[config.mk]
export PLATFORM = ihp-sg13g2
export DESIGN_NAME = fg_prog_sequencer
export DESIGN_NICKNAME = d
export VERILOG_FILES = /design/src/rtl/fg_prog_pkg.sv /design/src/rtl/fg_prog_timer.sv /design/src/rtl/fg_prog_sequencer.sv
export SDC_FILE = /design/constraint.sdc
export NUM_CORES = 1
export LEC_CHECK = 0
export ABC_AREA = 1
export BUFFER_PORTS_ARGS = -buffer_cell sg13g2_buf_4
export CORE_ASPECT_RATIO = 0.5
export CORE_UTILIZATION = 60
export CTS_CLUSTER_DIAMETER = 60
export DETAILED_ROUTE_END_ITERATION = 10
export PLACE_DENSITY_LB_ADDON = 0.12
export SLEW_MARGIN = 40
export SYNTH_ARGS = -nofsm -noshare
export SYNTH_HDL_FRONTEND = slang
export SYNTH_SLANG_ARGS = --single-unit
[constraint.sdc]
create_clock -name clk -period 5.6 [get_ports clk]
set_input_delay 1.4 -clock clk [delete_from_list [all_inputs] [get_ports clk]]
set_output_delay 1.4 -clock clk [all_outputs]
set_load 0.05 [all_outputs]
[src/rtl/fg_prog_pkg.sv]
// Shared types and default widths for the floating-gate programming sequencer.
package fg_prog_pkg;

    localparam int unsigned DEF_COL_BITS  = 6;
    localparam int unsigned DEF_ROW_BITS  = 5;
    localparam int unsigned DEF_ISL_BITS  = 2;
    localparam int unsigned DEF_SETUP_CYC = 8;
    localparam int unsigned DEF_PW_BITS   = 16;
    localparam int unsigned DEF_NP_BITS   = 8;

    typedef enum logic [1:0] {
        OP_INJECT  = 2'b00,
        OP_TUNNEL  = 2'b01,
        OP_SELECT  = 2'b10,
        OP_ILLEGAL = 2'b11
    } op_e;

    typedef enum logic [2:0] {
        IDLE    = 3'd0,
        SETUP   = 3'd1,
        PULSE   = 3'd2,
        GAP     = 3'd3,
        RECOVER = 3'd4
    } state_e;

    function automatic int unsigned max_u(input int unsigned a, input int unsigned b);
        return (a > b) ? a : b;
    endfunction

endpackage

[src/rtl/fg_prog_timer.sv]
// Loadable down-counter with a zero flag; shared by settle and pulse-width timing.
module fg_prog_timer #(
    parameter int unsigned W = 16
) (
    input  logic         clk,
    input  logic         rst,
    input  logic         load,
    input  logic [W-1:0] load_val,
    output logic         zero_c
);

    logic [W-1:0] cnt;

    always_ff @(posedge clk or posedge rst) begin
        if (rst)                cnt <= '0;
        else if (load)          cnt <= load_val;
        else if (cnt != '0)     cnt <= cnt - W'(1);
    end

    assign zero_c = (cnt == '0);

endmodule

[src/rtl/fg_prog_sequencer.sv]
// Floating-gate programming sequencer: latches one command and drives decoder address, run/prog
// and break-before-make timed pulses. Define FG_PROG_ABORT_EN to add abort/aborted ports.
module fg_prog_sequencer
    import fg_prog_pkg::*;
#(
    parameter int unsigned COL_BITS  = DEF_COL_BITS,
    parameter int unsigned ROW_BITS  = DEF_ROW_BITS,
    parameter int unsigned ISL_BITS  = DEF_ISL_BITS,
    parameter int unsigned SETUP_CYC = DEF_SETUP_CYC,
    parameter int unsigned PW_BITS   = DEF_PW_BITS,
    parameter int unsigned NP_BITS   = DEF_NP_BITS
) (
    input  logic                clk,
    input  logic                reset,
    input  logic                cmd_valid,
    output logic                cmd_ready,
    input  logic [1:0]          cmd_op,
    input  logic [ISL_BITS-1:0] cmd_island,
    input  logic [ROW_BITS-1:0] cmd_row,
    input  logic [COL_BITS-1:0] cmd_col,
    input  logic [PW_BITS-1:0]  cmd_pw,
    input  logic [NP_BITS-1:0]  cmd_np,
    output logic [ISL_BITS-1:0] dec_island,
    output logic [ROW_BITS-1:0] dec_row,
    output logic [COL_BITS-1:0] dec_col,
    output logic                run,
    output logic                prog,
    output logic                drain_en,
    output logic                vtun_en,
    output logic                busy,
    output logic                done,
    output logic                err
`ifdef FG_PROG_ABORT_EN
   ,input  logic                abort,
    output logic                aborted
`endif
);

    localparam int unsigned SET_BITS = $clog2(SETUP_CYC + 1);
    localparam int unsigned TW       = max_u(PW_BITS, SET_BITS);

    state_e               state, state_nx;
    op_e                  op_q;
    logic [PW_BITS-1:0]   pw_q;
    logic [NP_BITS-1:0]   rem_q, rem_nx;
    logic                 tmr_load, tmr_zero;
    logic [TW-1:0]        tmr_val, setup_ld, pulse_ld;
    logic                 accept, legal_acc;

    logic [ISL_BITS-1:0]  dec_island_nx;
    logic [ROW_BITS-1:0]  dec_row_nx;
    logic [COL_BITS-1:0]  dec_col_nx;
    logic                 run_nx, prog_nx, drain_nx, vtun_nx, busy_nx, done_nx, err_nx;
`ifdef FG_PROG_ABORT_EN
    logic                 ab_q, ab_nx, aborted_nx;
`endif

    assign cmd_ready = (state == IDLE) && !reset;
    assign accept    = cmd_valid && cmd_ready;
    assign legal_acc = accept && (op_e'(cmd_op) != OP_ILLEGAL);
    assign setup_ld  = TW'(SETUP_CYC - 1);
    // A zero pulse width still yields a one-cycle pulse.
    assign pulse_ld  = (pw_q == '0) ? '0 : TW'(pw_q) - TW'(1);

    fg_prog_timer #(.W(TW)) u_timer (
        .clk      (clk),
        .rst      (reset),
        .load     (tmr_load),
        .load_val (tmr_val),
        .zero_c   (tmr_zero)
    );

    always_ff @(posedge clk or posedge reset) begin
        if (reset) state <= IDLE;
        else       state <= state_nx;
    end

    always_comb begin
        state_nx = state;
        tmr_load = 1'b0;
        tmr_val  = setup_ld;
        rem_nx   = rem_q;
`ifdef FG_PROG_ABORT_EN
        ab_nx    = ab_q;
`endif
        case (state)
            IDLE: begin
                if (legal_acc) begin
                    state_nx = SETUP;
                    tmr_load = 1'b1;
                    rem_nx   = cmd_np;
`ifdef FG_PROG_ABORT_EN
                    ab_nx    = 1'b0;
`endif
                end
            end
            SETUP: begin
                if (tmr_zero) begin
                    tmr_load = 1'b1;
                    if (op_q == OP_SELECT || rem_q == '0) begin
                        state_nx = RECOVER;
                    end else begin
                        state_nx = PULSE;
                        tmr_val  = pulse_ld;
                    end
                end
            end
            PULSE: begin
                if (tmr_zero) begin
                    state_nx = GAP;
                    tmr_load = 1'b1;
                    rem_nx   = rem_q - NP_BITS'(1);
                end
            end
            GAP: begin
                if (tmr_zero) begin
                    tmr_load = 1'b1;
                    if (rem_q != '0) begin
                        state_nx = PULSE;
                        tmr_val  = pulse_ld;
                    end else begin
                        state_nx = RECOVER;
                    end
                end
            end
            RECOVER: begin
                if (tmr_zero) state_nx = IDLE;
            end
            default: state_nx = IDLE;
        endcase
`ifdef FG_PROG_ABORT_EN
        // Abort overrides any phase transition; RECOVER still runs its full settle time.
        if (abort && (state == SETUP || state == PULSE || state == GAP)) begin
            state_nx = RECOVER;
            tmr_load = 1'b1;
            tmr_val  = setup_ld;
            ab_nx    = 1'b1;
        end
`endif
    end

    // Registered outputs derive from the next state so enables never lead the address change.
    always_comb begin
        run_nx        = (state_nx == IDLE);
        prog_nx       = (state_nx == SETUP) || (state_nx == PULSE) || (state_nx == GAP);
        drain_nx      = (state_nx == PULSE) && (op_q == OP_INJECT);
        vtun_nx       = (state_nx == PULSE) && (op_q == OP_TUNNEL);
        busy_nx       = (state_nx != IDLE);
        done_nx       = (state == RECOVER) && (state_nx == IDLE);
        err_nx        = accept && (op_e'(cmd_op) == OP_ILLEGAL);
        dec_island_nx = legal_acc ? cmd_island : dec_island;
        dec_row_nx    = legal_acc ? cmd_row    : dec_row;
        dec_col_nx    = legal_acc ? cmd_col    : dec_col;
`ifdef FG_PROG_ABORT_EN
        aborted_nx    = done_nx && ab_q;
`endif
    end

    always_ff @(posedge clk or posedge reset) begin
        if (reset) begin
            op_q  <= OP_INJECT;
            pw_q  <= '0;
            rem_q <= '0;
`ifdef FG_PROG_ABORT_EN
            ab_q  <= 1'b0;
`endif
        end else begin
            if (legal_acc) begin
                op_q <= op_e'(cmd_op);
                pw_q <= cmd_pw;
            end
            rem_q <= rem_nx;
`ifdef FG_PROG_ABORT_EN
            ab_q  <= ab_nx;
`endif
        end
    end

    always_ff @(posedge clk or posedge reset) begin
        if (reset) begin
            run        <= 1'b1;
            prog       <= 1'b0;
            drain_en   <= 1'b0;
            vtun_en    <= 1'b0;
            busy       <= 1'b0;
            done       <= 1'b0;
            err        <= 1'b0;
            dec_island <= '0;
            dec_row    <= '0;
            dec_col    <= '0;
`ifdef FG_PROG_ABORT_EN
            aborted    <= 1'b0;
`endif
        end else begin
            run        <= run_nx;
            prog       <= prog_nx;
            drain_en   <= drain_nx;
            vtun_en    <= vtun_nx;
            busy       <= busy_nx;
            done       <= done_nx;
            err        <= err_nx;
            dec_island <= dec_island_nx;
            dec_row    <= dec_row_nx;
            dec_col    <= dec_col_nx;
`ifdef FG_PROG_ABORT_EN
            aborted    <= aborted_nx;
`endif
        end
    end

endmodule

### Yosys cells after proc, flatten, opt, wreduce, memory -nomap -nowiden

Cells that the tools add are included.

* reduce and logical (&&, ||, !) cells: 24
* $mul: 0
* equal/unequal tests: 13
* order comparisons: 0
* mux-type cells: 22
* bitwise gates (word level): 0
* add/subtract/negate cells: 3
* shift operators: 0
* divide/modulo/power cells: 0

Operators with widths (count)
* 16-bit 2-to-1 mux: 7
* 16-bit zero test: 2
* 16-bit one-hot mux with 2 select lines: 1
* 16-bit by 1-bit subtractor with 16-bit output, second input constant: 2
* 3-bit 2-to-1 mux: 7
* 8-bit 2-to-1 mux: 2
* 8-bit one-hot mux with 2 select lines: 1
* 16-bit nonzero test: 1
* 3-bit one-hot mux with 5 select lines: 1
* 3-bit by 2-bit == test with 1-bit output, second input constant: 4
* 8-bit zero test: 1
* 8-bit nonzero test: 1
* 8-bit by 1-bit subtractor with 8-bit output, second input constant: 1
* 1-bit logical AND: 7
* 3-bit by 1-bit == test with 1-bit output, second input constant: 2
* 3-bit zero test: 2
* 2-bit != test, second input constant: 3
* 2-bit == test, second input constant: 2
* 2-bit nonzero test: 2
* 3-bit == test, second input constant: 1
* 1-bit logical OR: 3
* 3-bit AND reduction: 1
* 3-bit nonzero test: 1
* 3-bit OR reduction: 1
* 5 further kinds: 6

* memories: 0
* bits in latches: 0
* input bits: 42
* logic and storage cells: 77
* register bits: 65
* memory bits (writable): 0
* output and inout port bits: 21
* bits in read-only memories: 0

### Longest topological paths before layout

Gate-level depths: netlist of the first run.

* word-level depth: 9
* mapped depth: 19
* gate-level depth less buffers: 18

### By module

A second synthesis of the first run with hierarchy kept.

* cell total of the unflattened synthesis: 367
* area, all modules: 5911.3 µm²

By module, submodules not included
* fg_prog_sequencer: times used 1, area an instance 4253.0 µm², sequential area each 2400.5 µm², cells an instance 250
* fg_prog_timer: times used 1, area an instance 1658.4 µm², sequential area each 783.8 µm², cells an instance 117

### Least setup slack after synthesis of the first run

Ideal clock, no wire load.

* path kind: input-to-output
* from: input port reset
* to: output port cmd_ready
* data arrival time: 1918 ps
* slack: 2282 ps
* stages on the path: 1
* buffers on the path: 0
* required time: 4200 ps
* cells stage by stage: nor3_1

* longest elaborated chain between the ends: 2

Ends and longest elaborated chain
* start: declaration: RTL line fg_prog_sequencer.sv:14 `input logic reset,`
* 1-bit zero test (no line)
* 1-bit logical AND: RTL line fg_prog_sequencer.sv:58 `assign cmd_ready = (state == IDLE) && !reset;`
* end: declaration: RTL line fg_prog_sequencer.sv:16 `output logic cmd_ready,`

No other way between the ends.

### Worst setup path after layout of the first run

Same ends and word-level chain as after synthesis.

==> results of run 1 <==
[flip-flops by register name, indices dropped and copies added, names as in the netlist]
| register | count |
|---|---|
| dec_row | 5 |
| vtun_en | 1 |
| rem_q | 8 |
| state | 3 |
| dec_col | 6 |
| busy | 1 |
| u_timer.cnt | 16 |
| dec_island | 2 |
| drain_en | 1 |
| run | 1 |
| err | 1 |
| pw_q | 16 |
| op_q | 2 |
| done | 1 |
| prog | 1 |
[cells in the mapped netlist, types with 3 or more instances]
cell type	number	area share
a21oi_1	28	0.043
a21oi_2	4	0.0098
buf_1	5	0.0061
dfrbpq_1	65	0.54
inv_1	35	0.032
mux2_1	24	0.074
nand2_1	42	0.052
nand2_2	14	0.026
nand2b_1	7	0.011
nand3_1	7	0.011
nand3b_1	5	0.011
nor2_1	41	0.050
nor2_2	3	0.0055
nor2b_1	11	0.017
nor3_1	4	0.0061
nor3_2	4	0.011
o21ai_1	18	0.028
xnor2_1	14	0.034
xor2_1	4	0.0098
[cells in the final DEF, fill, tap and decap left out, drive strengths merged]
master and count:
nor2 44, or2 1, xnor2 14, o21ai 18, nand3 7, nand4 2
nand2b 7, buf 100, nor3 8, nand2 56, inv 51, and2 1
dfrbpq 65, nand3b 5, nor2b 11, a22oi 1, a21o 2, mux2 24
a21oi 32, xor2 4
[layout make-up]
| cell class | count | area share |
|---|---|---|
| clock buffer | 17 | 0.0974 |
| clock inverter | 15 | 0.0106 |
| inverter | 36 | 0.0257 |
| multi-input combinational | 237 | 0.316 |
| sequential | 65 | 0.414 |
| timing repair buffer | 83 | 0.137 |
[cell families after synthesis]
kind of cell              after synthesis
xor gates and xnor gates               18
buffers and inverters                  45
DFF                                    65
and+or+nand+nor                       142
muxes                                  24
AOI/OAI and AO/OA                      53
[worst register-to-register path, stage delays in order, from the launching register on]
cell and delay [ns]:
dfrbpq_1 0.21, nor2_2 0.11, nand4_1 0.29, nor3_2 0.21, nand3_1 0.18, nor3_2 0.17
nand3_1 0.19, nor3_2 0.19, nand2_2 0.19, nor2_2 0.13, nand2_2 0.11, nor2_2 0.17
buf_1 0.25, nand2_1 0.10, a21oi_1 0.09
[per-layer routing]
| metal | vias up | track usage | share of wire |
|---|---|---|---|
| Metal5 | - | 0 | 0 |
| Metal4 | 0 | 0 | 0.012 |
| Metal3 | 33 | 0.116 | 0.40 |
| Metal2 | 1148 | 0.221 | 0.59 |
| Metal1 | 1377 | - | - |
[worst min-delay path by stage]
stage          endpoint  slack (ns)  depth (start not counted)
2_1_floorplan   vtun_en        0.27                          2
3_3_place_gp    vtun_en        0.28                          2
3_5_place_dp    vtun_en        0.28                          2
4_1_cts         vtun_en        0.30                          2
5_1_grt         vtun_en        0.31                          2
6_report        vtun_en        0.31                          2
[report_power, final]
group / total, W / switching [W] / internal, W
sequential: 0.000986 / 0.0000790 / 0.000907
clock: 0.000611 / 0.000176 / 0.000435
combinational: 0.000565 / 0.000313 / 0.000251
total: 0.00216 / 0.000569 / 0.00159
[through the flow]
| stage | setup slack (ns) | power [W] | instances | cell area (µm²) |
|---|---|---|---|---|
| after floorplan | 2.28 | 0.00138 | 347 | 5910 |
| after global placement | 2.44 | 0.00153 | 421 | 6860 |
| after detailed placement | 2.44 | 0.00155 | 421 | 6860 |
| after CTS | 2.37 | 0.00217 | 453 | 7690 |
| after global routing | 2.35 | 0.00226 | 453 | 7690 |
| final | 2.36 | 0.00216 | 453 | 7690 |
==> metrics.md, run 1 <==
| Metric | Value |
|---|---|
| Worst reg-to-reg setup slack | `2.88 ns` |
| Clock Sinks | `65` |
| Reg2reg path depth | `14` |
| DIE WIDTH | `175 µm` |
| Slew HR | `0.868` |
| Final min period | `3.24 ns` |
| Core Area | `9500 µm²` |
| Portion of netlist area occupied by mux cells | `0.0737` |
| Measured slew at the worst slew-check pin | `0.332 ns` |
| Setup Skew | `0.0106 ns` |
| Pins over their fanout limit | `1` |
| Drt first pass iters | `4` |
| Remaining Overflow, GRT | `0` |
| RSZ-0062 raised after global routing | `no` |
| Power Dens Cells | `roughly 280 nW/µm²` |
| HPWL Detailed | `7650 µm` |
| Worst path most repeated cell | `buf_4` |
| Initial Util | `0.622` |
| Slew Limit Fails | `0` |
| Synth warnings | `1` |
| Setup crit end | `cmd_ready` |
| Status | `finished with violations` |
| Routed Antenna Nets | `0` |
| Final worst-path cycle share | `0.579` |
| XOR/XNOR Fraction of Synth Area | `0.0442` |
| Routed wl Metal4 | `125 µm` |
| First-pass GRT wire length | `16900 µm` |
| Worst hold path startpoint | `op_q[0]` |
| Number of port buffers | `62` |
| Delay-heaviest family, CP | `buffers and inverters` |
| Routed via count | `2558` |
| Clk Latency, worst-skew pair | `0.29 ns` |
| Required @ worst endpoint | `4.20 ns` |
| H-Tree Depth | `4` |
| Metal3 Wirelength | `4070 µm` |
| Root buffer cell | `buf_8` |
| RR Endpoint | `u_timer.cnt[10]` |
| Die area | `18400 µm²` |
| Post-DR vias/cell | `~5.6` |
| WP data arrival | `1.84 ns` |
| Hold WC Path Type | `reg2reg` |
| Worst Hold Slack | `roughly 0.31 ns` |
| Max Root-Sink Buffers | `2` |
| Hold_buf cts | `0` |
| Kind of critical path | `in2out` |
| Worst path bufs/invs | `2` |
| Metal2 wire length | `between 5000 and 6000 µm` |
| Iter 0 DRT Violations | `163` |
| Sequential area share after synthesis | `0.539` |
| FF/Latch Area | `between 3000 and 4000 µm²` |
| DRC | `0` |
| CP Capture Type | `output pin` |
| Max IR drop VDD | `between 7 and 8 mV` |
| Inserted Diodes | `0` |
| CTS tree | `built` |
| Area grow syn2layout | `30.2%` |
| Synth Net Count | `389` |
| Cts bufs inserted | `17` |
| Cts repair resizes | `0` |
| GRT Total Usage | `0.0804` |
| Max frequency | `0.308 GHz` |
| Crit-path max FO | `2` |
| Top FF cell, synth | `dfrbpq_1` |
| Placer Congestion | `0.524` |
| Compound-Gate Fraction of Synth Area | `0.0866` |
| Failing checks | `max-fanout violations` |
| Multi-input logic area | `about 2400 µm²` |
| Clock transition at path regs | `0.03 ns` |
| Detailed-route wire length per cell | `between 20 and 25 µm` |
| P_leak | `between 150 and 200 nW` |
| Distinct cell type count after synthesis | `28` |
| Vias in the first global route | `2711` |
| Largest family of logic cells by synthesized area | `simple AND/OR/NAND/NOR gates` |
| Largest net degree at the start of global routing | `17` |
| Routed WL | `slightly above 10000 µm` |
| Fin. Hold Viols | `0` |
| Cells along the critical path | `buf_4 > nor3_1 > buf_4` |
| Crit path launch | `reset` |
| Die height | `105 µm` |
| CP Launch Type | `input pin` |
| Core Util, Final | `0.809` |
| Avg Inst Size Synth | `between 15 and 20 µm²` |
| Crit. path cell count | `3` |
| TNS Setup | `0 ns` |
| Fin nets | `roughly 480` |
| Crit-path max cell delay | `0.20 ns` |
| Mapped cell area | `5910 µm²` |
| Synthesized flop and latch total | `65` |
| Row count | `18` |
| Setup Viol. Count Final | `0` |
| N_taps | `0` |
| Top Ports | `63` |
| Syn Inst Count | `347` |
| Layout cell share with drive strength beyond 1 | `0.232` |
| Fill cells | `about 350` |
| Reg2reg start | `u_timer.cnt[0]` |
| Initial antenna violation count | `0` |
| Max-Cap Viols | `0` |
| Simple-gate area share of the yosys netlist | `0.206` |
| CP max-delay cell | `buf_4` |
| Post-CTS setup buffer count | `0` |
(Power assumes the default switching activity.)
==> inputs of run 2 (changes only) <==
- ABC_AREA: 1 -> 0
- CORE_UTILIZATION: 60 -> 51
- clock period: 5.6 -> 2.7 ns (I/O delays scaled with it)
==> run 2 against run 1 <==
  * Worst hold slack hardly changed
  * Cell count is 2.9% higher
  * Synthesized cell count is 4.3% higher
  * Utilization is 13 points lower
  * Synthesized area is 5.6% higher
  * Non-clock buffer count is 1 higher
  * The flow still finishes with violations (max-fanout violations)
==> metrics.md, run 2 <==
| Metric | Value |
|---|---|
| Status | `finished with violations` |
| Failing checks | `max-fanout violations` |
| Clock Sinks | `between 60 and 70` |
| Drt first pass iters | `4` |
| Switching pwr | `0.000550 W` |
| RR Endpoint | `rem_q[1]` |
| Routing usage on Metal2 | `0.186` |
| Metal3 global-route usage | `0.135` |
| Iter 0 DRT Violations | `between 150 and 200` |
| Routed Antenna Nets | `0` |
| P_leak | `between 200 and 300 nW` |
| First-pass GRT wire length | `roughly 19000 µm` |
| DRC | `0` |
| Routed WL | `12000 µm` |
| Final min period | `1.89 ns` |
| GR Util Metal4 | `0` |
| Clk Latency, worst-skew pair | `between 0.2 and 0.3 ns` |
| Crit-path max cell delay | `about 0.25 ns` |
| Final Instance Count excl. Fillers | `466` |
| Max frequency | `0.530 GHz` |
| Remaining Overflow, GRT | `0` |
| Layout cell share with drive strength beyond 1 | `0.182` |
| Core Area | `11800 µm²` |
| Delay-heaviest family, CP | `buffers and inverters` |
| Int Pwr | `0.00243 W` |
| Post-CTS setup buffer count | `0` |
| HPWL Detailed | `9250 µm` |
| Multi-input logic area | `2870 µm²` |
| Synth Net Count | `404` |
| Final worst setup slack | `roughly 0.8 ns` |
| Max IR drop VDD | `5.27 mV` |
| TNS Setup | `0 ns` |
| Root buffer cell | `buf_8` |
| Worst reg-to-reg setup slack | `roughly 1 ns` |
| Max-Cap Viols | `0` |
| Post-DR vias/cell | `6.26` |
| Crit-path max FO | `4` |
| Worst hold path startpoint | `op_q[1]` |
| DP Cell Count | `434` |
| Top Ports | `63` |
| Placer Congestion | `between 0.5 and 0.6` |
| Largest registers | `pw_q: 16 flops, u_timer.cnt: 16 flops, rem_q: 8 flops` |
| Largest net degree at the start of global routing | `17` |
| Worst path most repeated cell | `buf_4` |
| Setup Skew | `0.00290 ns` |
| Row count | `20` |
| Syn Inst Count | `362` |
| Slew Limit Fails | `0` |
| Gr busiest metal | `Metal2` |
| Cells along the critical path | `buf_4 > nor4_1 > buf_4` |
| Reg2reg path depth | `6` |
| Hold_buf cts | `0` |
| Routed via count | `just under 3000` |
| Required @ worst endpoint | `2.03 ns` |
| Fin nets | `495` |
| Clock share of power | `0.422` |
| Synth warnings | `1` |
| Worst path bufs/invs | `2` |
| Cts bufs inserted | `17` |
| Top cells by count, synth | `dfrbpq_1 (65), o21ai_1 (35), nand2_1 (32)` |
| Clock transition at path regs | `0.03 ns` |
| Detailed-route wire length per cell | `approximately 26 µm` |
| RSZ-0062 raised after global routing | `no` |
| Final instance area | `approximately 8000 µm²` |
| Cts repair resizes | `0` |
| Die height | `113 µm` |
| Inserted Diodes | `0` |
| Vias in the first global route | `3032` |
| H-Tree Depth | `4` |
| Mapped cell area | `6240 µm²` |
| N_taps | `0` |
| Pre-CTS WS | `0.611 ns` |
| DP Area | `7210 µm²` |
| Initial antenna violation count | `0` |
| Setup Viol. Count Final | `0` |
| Slew HR | `0.805` |
| CP max-delay cell | `nor4_1` |
| Distinct cell type count after synthesis | `30` |
| Hold WC Path Type | `reg2reg` |
| GRT Total Usage | `0.0786` |
| Measured slew at the worst slew-check pin | `0.489 ns` |
| Avg Inst Size Synth | `approximately 17 µm²` |
| Sequential area share after synthesis | `0.511` |
| Number of port buffers | `62` |
| CP Launch Type | `input pin` |
| Fin. Hold Viols | `0` |
| Sequential share of power | `0.489` |
| Area grow syn2layout | `28.9%` |
| Most common cell in the synthesized netlist | `dfrbpq_1` |
| Sw frac | `0.184` |
| Combinational power share | `0.090` |
| Initial Util | `0.529` |
| Commonest non-fill, non-tap cells in the layout | `dfrbpq_1 (65), buf_4 (62), o21ai_1 (35)` |
| CTS tree | `built` |
| Pins over their fanout limit | `1` |
| Max Root-Sink Buffers | `2` |
| Reg2reg start | `state[0]` |
| Synthesized flop and latch total | `65` |
| DIE WIDTH | `191 µm` |
| Synth top area share | `0.511` |
| Kind of critical path | `in2out` |
| FF/Latch Area | `3180 µm²` |
| Power Dens Cells | `~370 nW/µm²` |
| Most common cell after layout, fill and taps aside | `dfrbpq_1` |
| Die area | `21700 µm²` |
| Top post-synthesis cells by area | `dfrbpq_1 (51%), mux2_1 (8.1%), o21ai_1 (5.1%), nand2_1 (3.7%), nor2_1 (2.8%)` |
| CP Capture Type | `output pin` |
| Fill cells | `573` |
| Hold Path Cell Cnt | `1` |
| WP data arrival | `about 1.2 ns` |
| Yosys top cell by area | `dfrbpq_1` |
| Worst Hold Path EP | `vtun_en` |
| Final worst-path cycle share | `0.699` |
| Top FF cell, synth | `dfrbpq_1` |
## run 2: per-stage QoR
stage	total power, W	util	hold WS [ns]
after floorplan	0.00164	-	0.264
after global placement	0.00172	0.611	0.286
after detailed placement	0.00173	0.611	0.291
after CTS	0.00300	0.682	0.285
after global routing	0.00309	0.682	0.312
final	0.00298	0.682	0.305
## run 2: per-layer routing
| metal | part of all wire | routed length [µm] |
|---|---|---|
| Metal4 | 0.026 | 313 |
| Metal3 | 0.49 | 5880 |
| Metal5 | 0 | 0 |
| Metal2 | 0.48 | 5770 |
## run 2: cell type report
cell class / instances / area share
Sequential cell: 65 / 0.396
Multi-Input combinational cell: 269 / 0.358
Timing Repair Buffer: 84 / 0.132
Clock buffer: 17 / 0.0932
Inverter: 16 / 0.0108
Clock inverter: 15 / 0.0102
## run 2: worst reg2reg max path: stages (launching register included)
cell and delay (ns):
dfrbpq_1 0.24, nor4_1 0.32, nand3_1 0.51, buf_1 0.24, and2_1 0.12, a22oi_1 0.09, o21ai_1 0.05
## run 2: cell families after synthesis
logic type                share of synthesized area
and+or+nand+nor                               0.235
AOI/OAI and AO/OA                             0.110
DFF                                           0.511
muxes                                        0.0815
buffers and inverters                        0.0285
xor gates and xnor gates                     0.0349
## run 2: worst max path at each step
stage                     depth (start not counted)  startpoint  slack, ns        end
after floorplan                                   5       reset       0.35    pw_q[4]
after global placement                            6       reset       0.66    pw_q[4]
after detailed placement                          7       reset       0.61   rem_q[1]
after CTS                                         3       reset       0.81  cmd_ready
after global routing                              3       reset       0.75  cmd_ready
final                                             3       reset       0.81  cmd_ready
## run 2: power by group through the flow
stage	combinational [W]	clock, W	sequential [W]
floorplan	0.000178	0	0.00147
global placement	0.000259	0	0.00146
detailed placement	0.000265	0	0.00147
CTS	0.000268	0.00128	0.00146
global route	0.000299	0.00132	0.00147
finish	0.000268	0.00126	0.00146
==> inputs of run 3 (changes only) <==
- clock period: 2.7 -> 1.55 ns (I/O delays scaled with it)
==> run 3 against run 2 <==
  * Utilization rose by 1.4 points
  * Highest routed layer is now Metal5
  * The flow still finishes with violations (max-fanout violations)
  * Clock-buffer cell count unchanged
  * Cell count grew 4.1%
  * Sequential power is 74% higher
  * Combinational power up 80%
  * Via count increased by 2.5%
  * Critical path depth grew 3
  * Largest power group unchanged
==> metrics.md, run 3 (synthesis gave the netlist of run 2 again) <==
| Metric | Value |
|---|---|
| Status | `finished with violations` |
| Failing checks | `max-fanout violations` |
| Max-Cap Viols | `0` |
| Required @ worst endpoint | `1.73 ns` |
| RSZ-0062 raised after global routing | `no` |
| Core Area | `between 10000 and 15000 µm²` |
| Max frequency | `0.709 GHz` |
| Inserted Diodes | `0` |
| RR Endpoint | `rem_q[4]` |
| Final min period | `1.41 ns` |
| Post-CTS setup buffer count | `0` |
| P_leak | `between 200 and 300 nW` |
| Drt first pass iters | `4` |
| N_taps | `0` |
| Final worst-path cycle share | `0.910` |
| Crit-path max FO | `6` |
| Vias in the first global route | `roughly 3200` |
| Number of port buffers | `62` |
| Hold WC Path Type | `in2reg` |
| Setup crit end | `rem_q[4]` |
| CP Launch Type | `flop` |
| Clock Sinks | `65` |
| TNS Setup | `0 ns` |
| Clock transition at path regs | `0.03 ns` |
| Max IR drop VDD | `around 24 mV` |
| DP Cell Count | `453` |
| Kind of critical path | `reg2reg` |
| Post-DR vias/cell | `6.17` |
| Row count | `20` |
| Initial Util | `0.529` |
| Routed Antenna Nets | `0` |
| Die height | `113 µm` |
| Area grow syn2layout | `31.6%` |
| Largest registers | `pw_q: 16 flops, u_timer.cnt: 16 flops, rem_q: 8 flops` |
| DRC | `0` |
| Largest net degree at the start of global routing | `17` |
| First-pass GRT wire length | `19700 µm` |
| DIE WIDTH | `around 190 µm` |
| Fin. Hold Viols | `0` |
| Cts repair resizes | `0` |
| Clk Latency, worst-skew pair | `~0.3 ns` |
| Power Dens Cells | `between 600 and 700 nW/µm²` |
| Hold_buf cts | `0` |
| Slew HR | `0.830` |
| HPWL Detailed | `9440 µm` |
| Routed via count | `2992` |
| Top Ports | `63` |
| H-Tree Depth | `4` |
| Worst reg-to-reg setup slack | `0.14 ns` |
| WP data arrival | `1.59 ns` |
| Crit path launch | `u_timer.cnt[0]` |
| Worst hold path startpoint | `cmd_pw[10]` |
| Routed wl Metal4 | `188 µm` |
| Most common cell after layout, fill and taps aside | `dfrbpq_1` |
| Initial antenna violation count | `0` |
| Cts bufs inserted | `17` |
| Layout cell share with drive strength beyond 1 | `0.192` |
| Fin nets | `514` |
| Final Instance Count excl. Fillers | `485` |
| Measured slew at the worst slew-check pin | `between 0.4 and 0.5 ns` |
| Metal2 wire length | `5920 µm` |
| Setup Viol. Count Final | `0` |
| GRT Total Usage | `0.0800` |
| CP Capture Type | `flop` |
| Max Root-Sink Buffers | `2` |
| Placer Congestion | `0.559` |
| Remaining Overflow, GRT | `0` |
| Reg2reg start | `u_timer.cnt[0]` |
| Slew Limit Fails | `0` |
| Pins over their fanout limit | `1` |
| Die area | `21700 µm²` |
| Detailed-route wire length per cell | `24.9 µm` |
| Metal3 Wirelength | `roughly 5900 µm` |
| Routed WL | `approximately 12000 µm` |
| Reg2reg path depth | `6` |
| CTS tree | `built` |
| Top sig layer | `Metal5` |
| Commonest non-fill, non-tap cells in the layout | `dfrbpq_1 (65), buf_4 (62), o21ai_1 (35), buf_1 (35), nand2_1 (32)` |
| Root buffer cell | `buf_8` |
| Setup Skew | `a little under 0.009 ns` |
| Iter 0 DRT Violations | `roughly 190` |
run 3: per-stage QoR:
step / setup slack (ns) / hold WS [ns] / power, W / util / instance area [µm²]
final: 0.140 / 0.256 / 0.00522 / 0.696 / 8200
after global routing: 0.0242 / 0.259 / 0.00541 / 0.696 / 8200
after CTS: 0.158 / 0.237 / 0.00524 / 0.695 / 8200
after detailed placement: 0.102 / 0.293 / 0.00303 / 0.625 / 7370
after global placement: 0.130 / 0.283 / 0.00302 / 0.625 / 7370
after floorplan: -0.0297 / 0.264 / 0.00286 / - / 6270
run 3: cell type report:
type / instances / area (µm²)
fillers: 528 / 3590
flip-flops and latches: 65 / 3180
multi-input cells: 269 / 2890
repair buffers: 103 / 1210
clock buffers: 17 / 749
inverters: 16 / 88.9
clock inverters: 15 / 81.6
run 3: worst min path at each step:
stage / end / slack [ns] / cells past startpoint
3_5_place_dp: drain_en / 0.29 / 1
6_report: pw_q[10] / 0.26 / 3
4_1_cts: pw_q[10] / 0.24 / 3
2_1_floorplan: vtun_en / 0.26 / 1
5_1_grt: pw_q[10] / 0.26 / 3
3_3_place_gp: vtun_en / 0.28 / 1
run 3: per-layer routing:
layer   vias to the layer above  GRT usage
Metal2                     1368      0.189
Metal3                       44      0.136
Metal5                        -          0
Metal1                     1578          -
Metal4                        2    0.00129
run 3: where the power goes:
group,switching (W),internal (W),total [W]
combinational,0.000240,0.000242,0.000482
sequential,0.000106,0.00244,0.00254
clock,0.000620,0.00157,0.00219
total,0.000966,0.00425,0.00522
run 3: worst max-delay path, cell delays in order (launching register included):
cell and delay [ns]:
dfrbpq_1 0.21, or4_1 0.27, nor3_2 0.25, nand3_1 0.23, buf_1 0.15, a22oi_1 0.09
nand2b_1 0.08
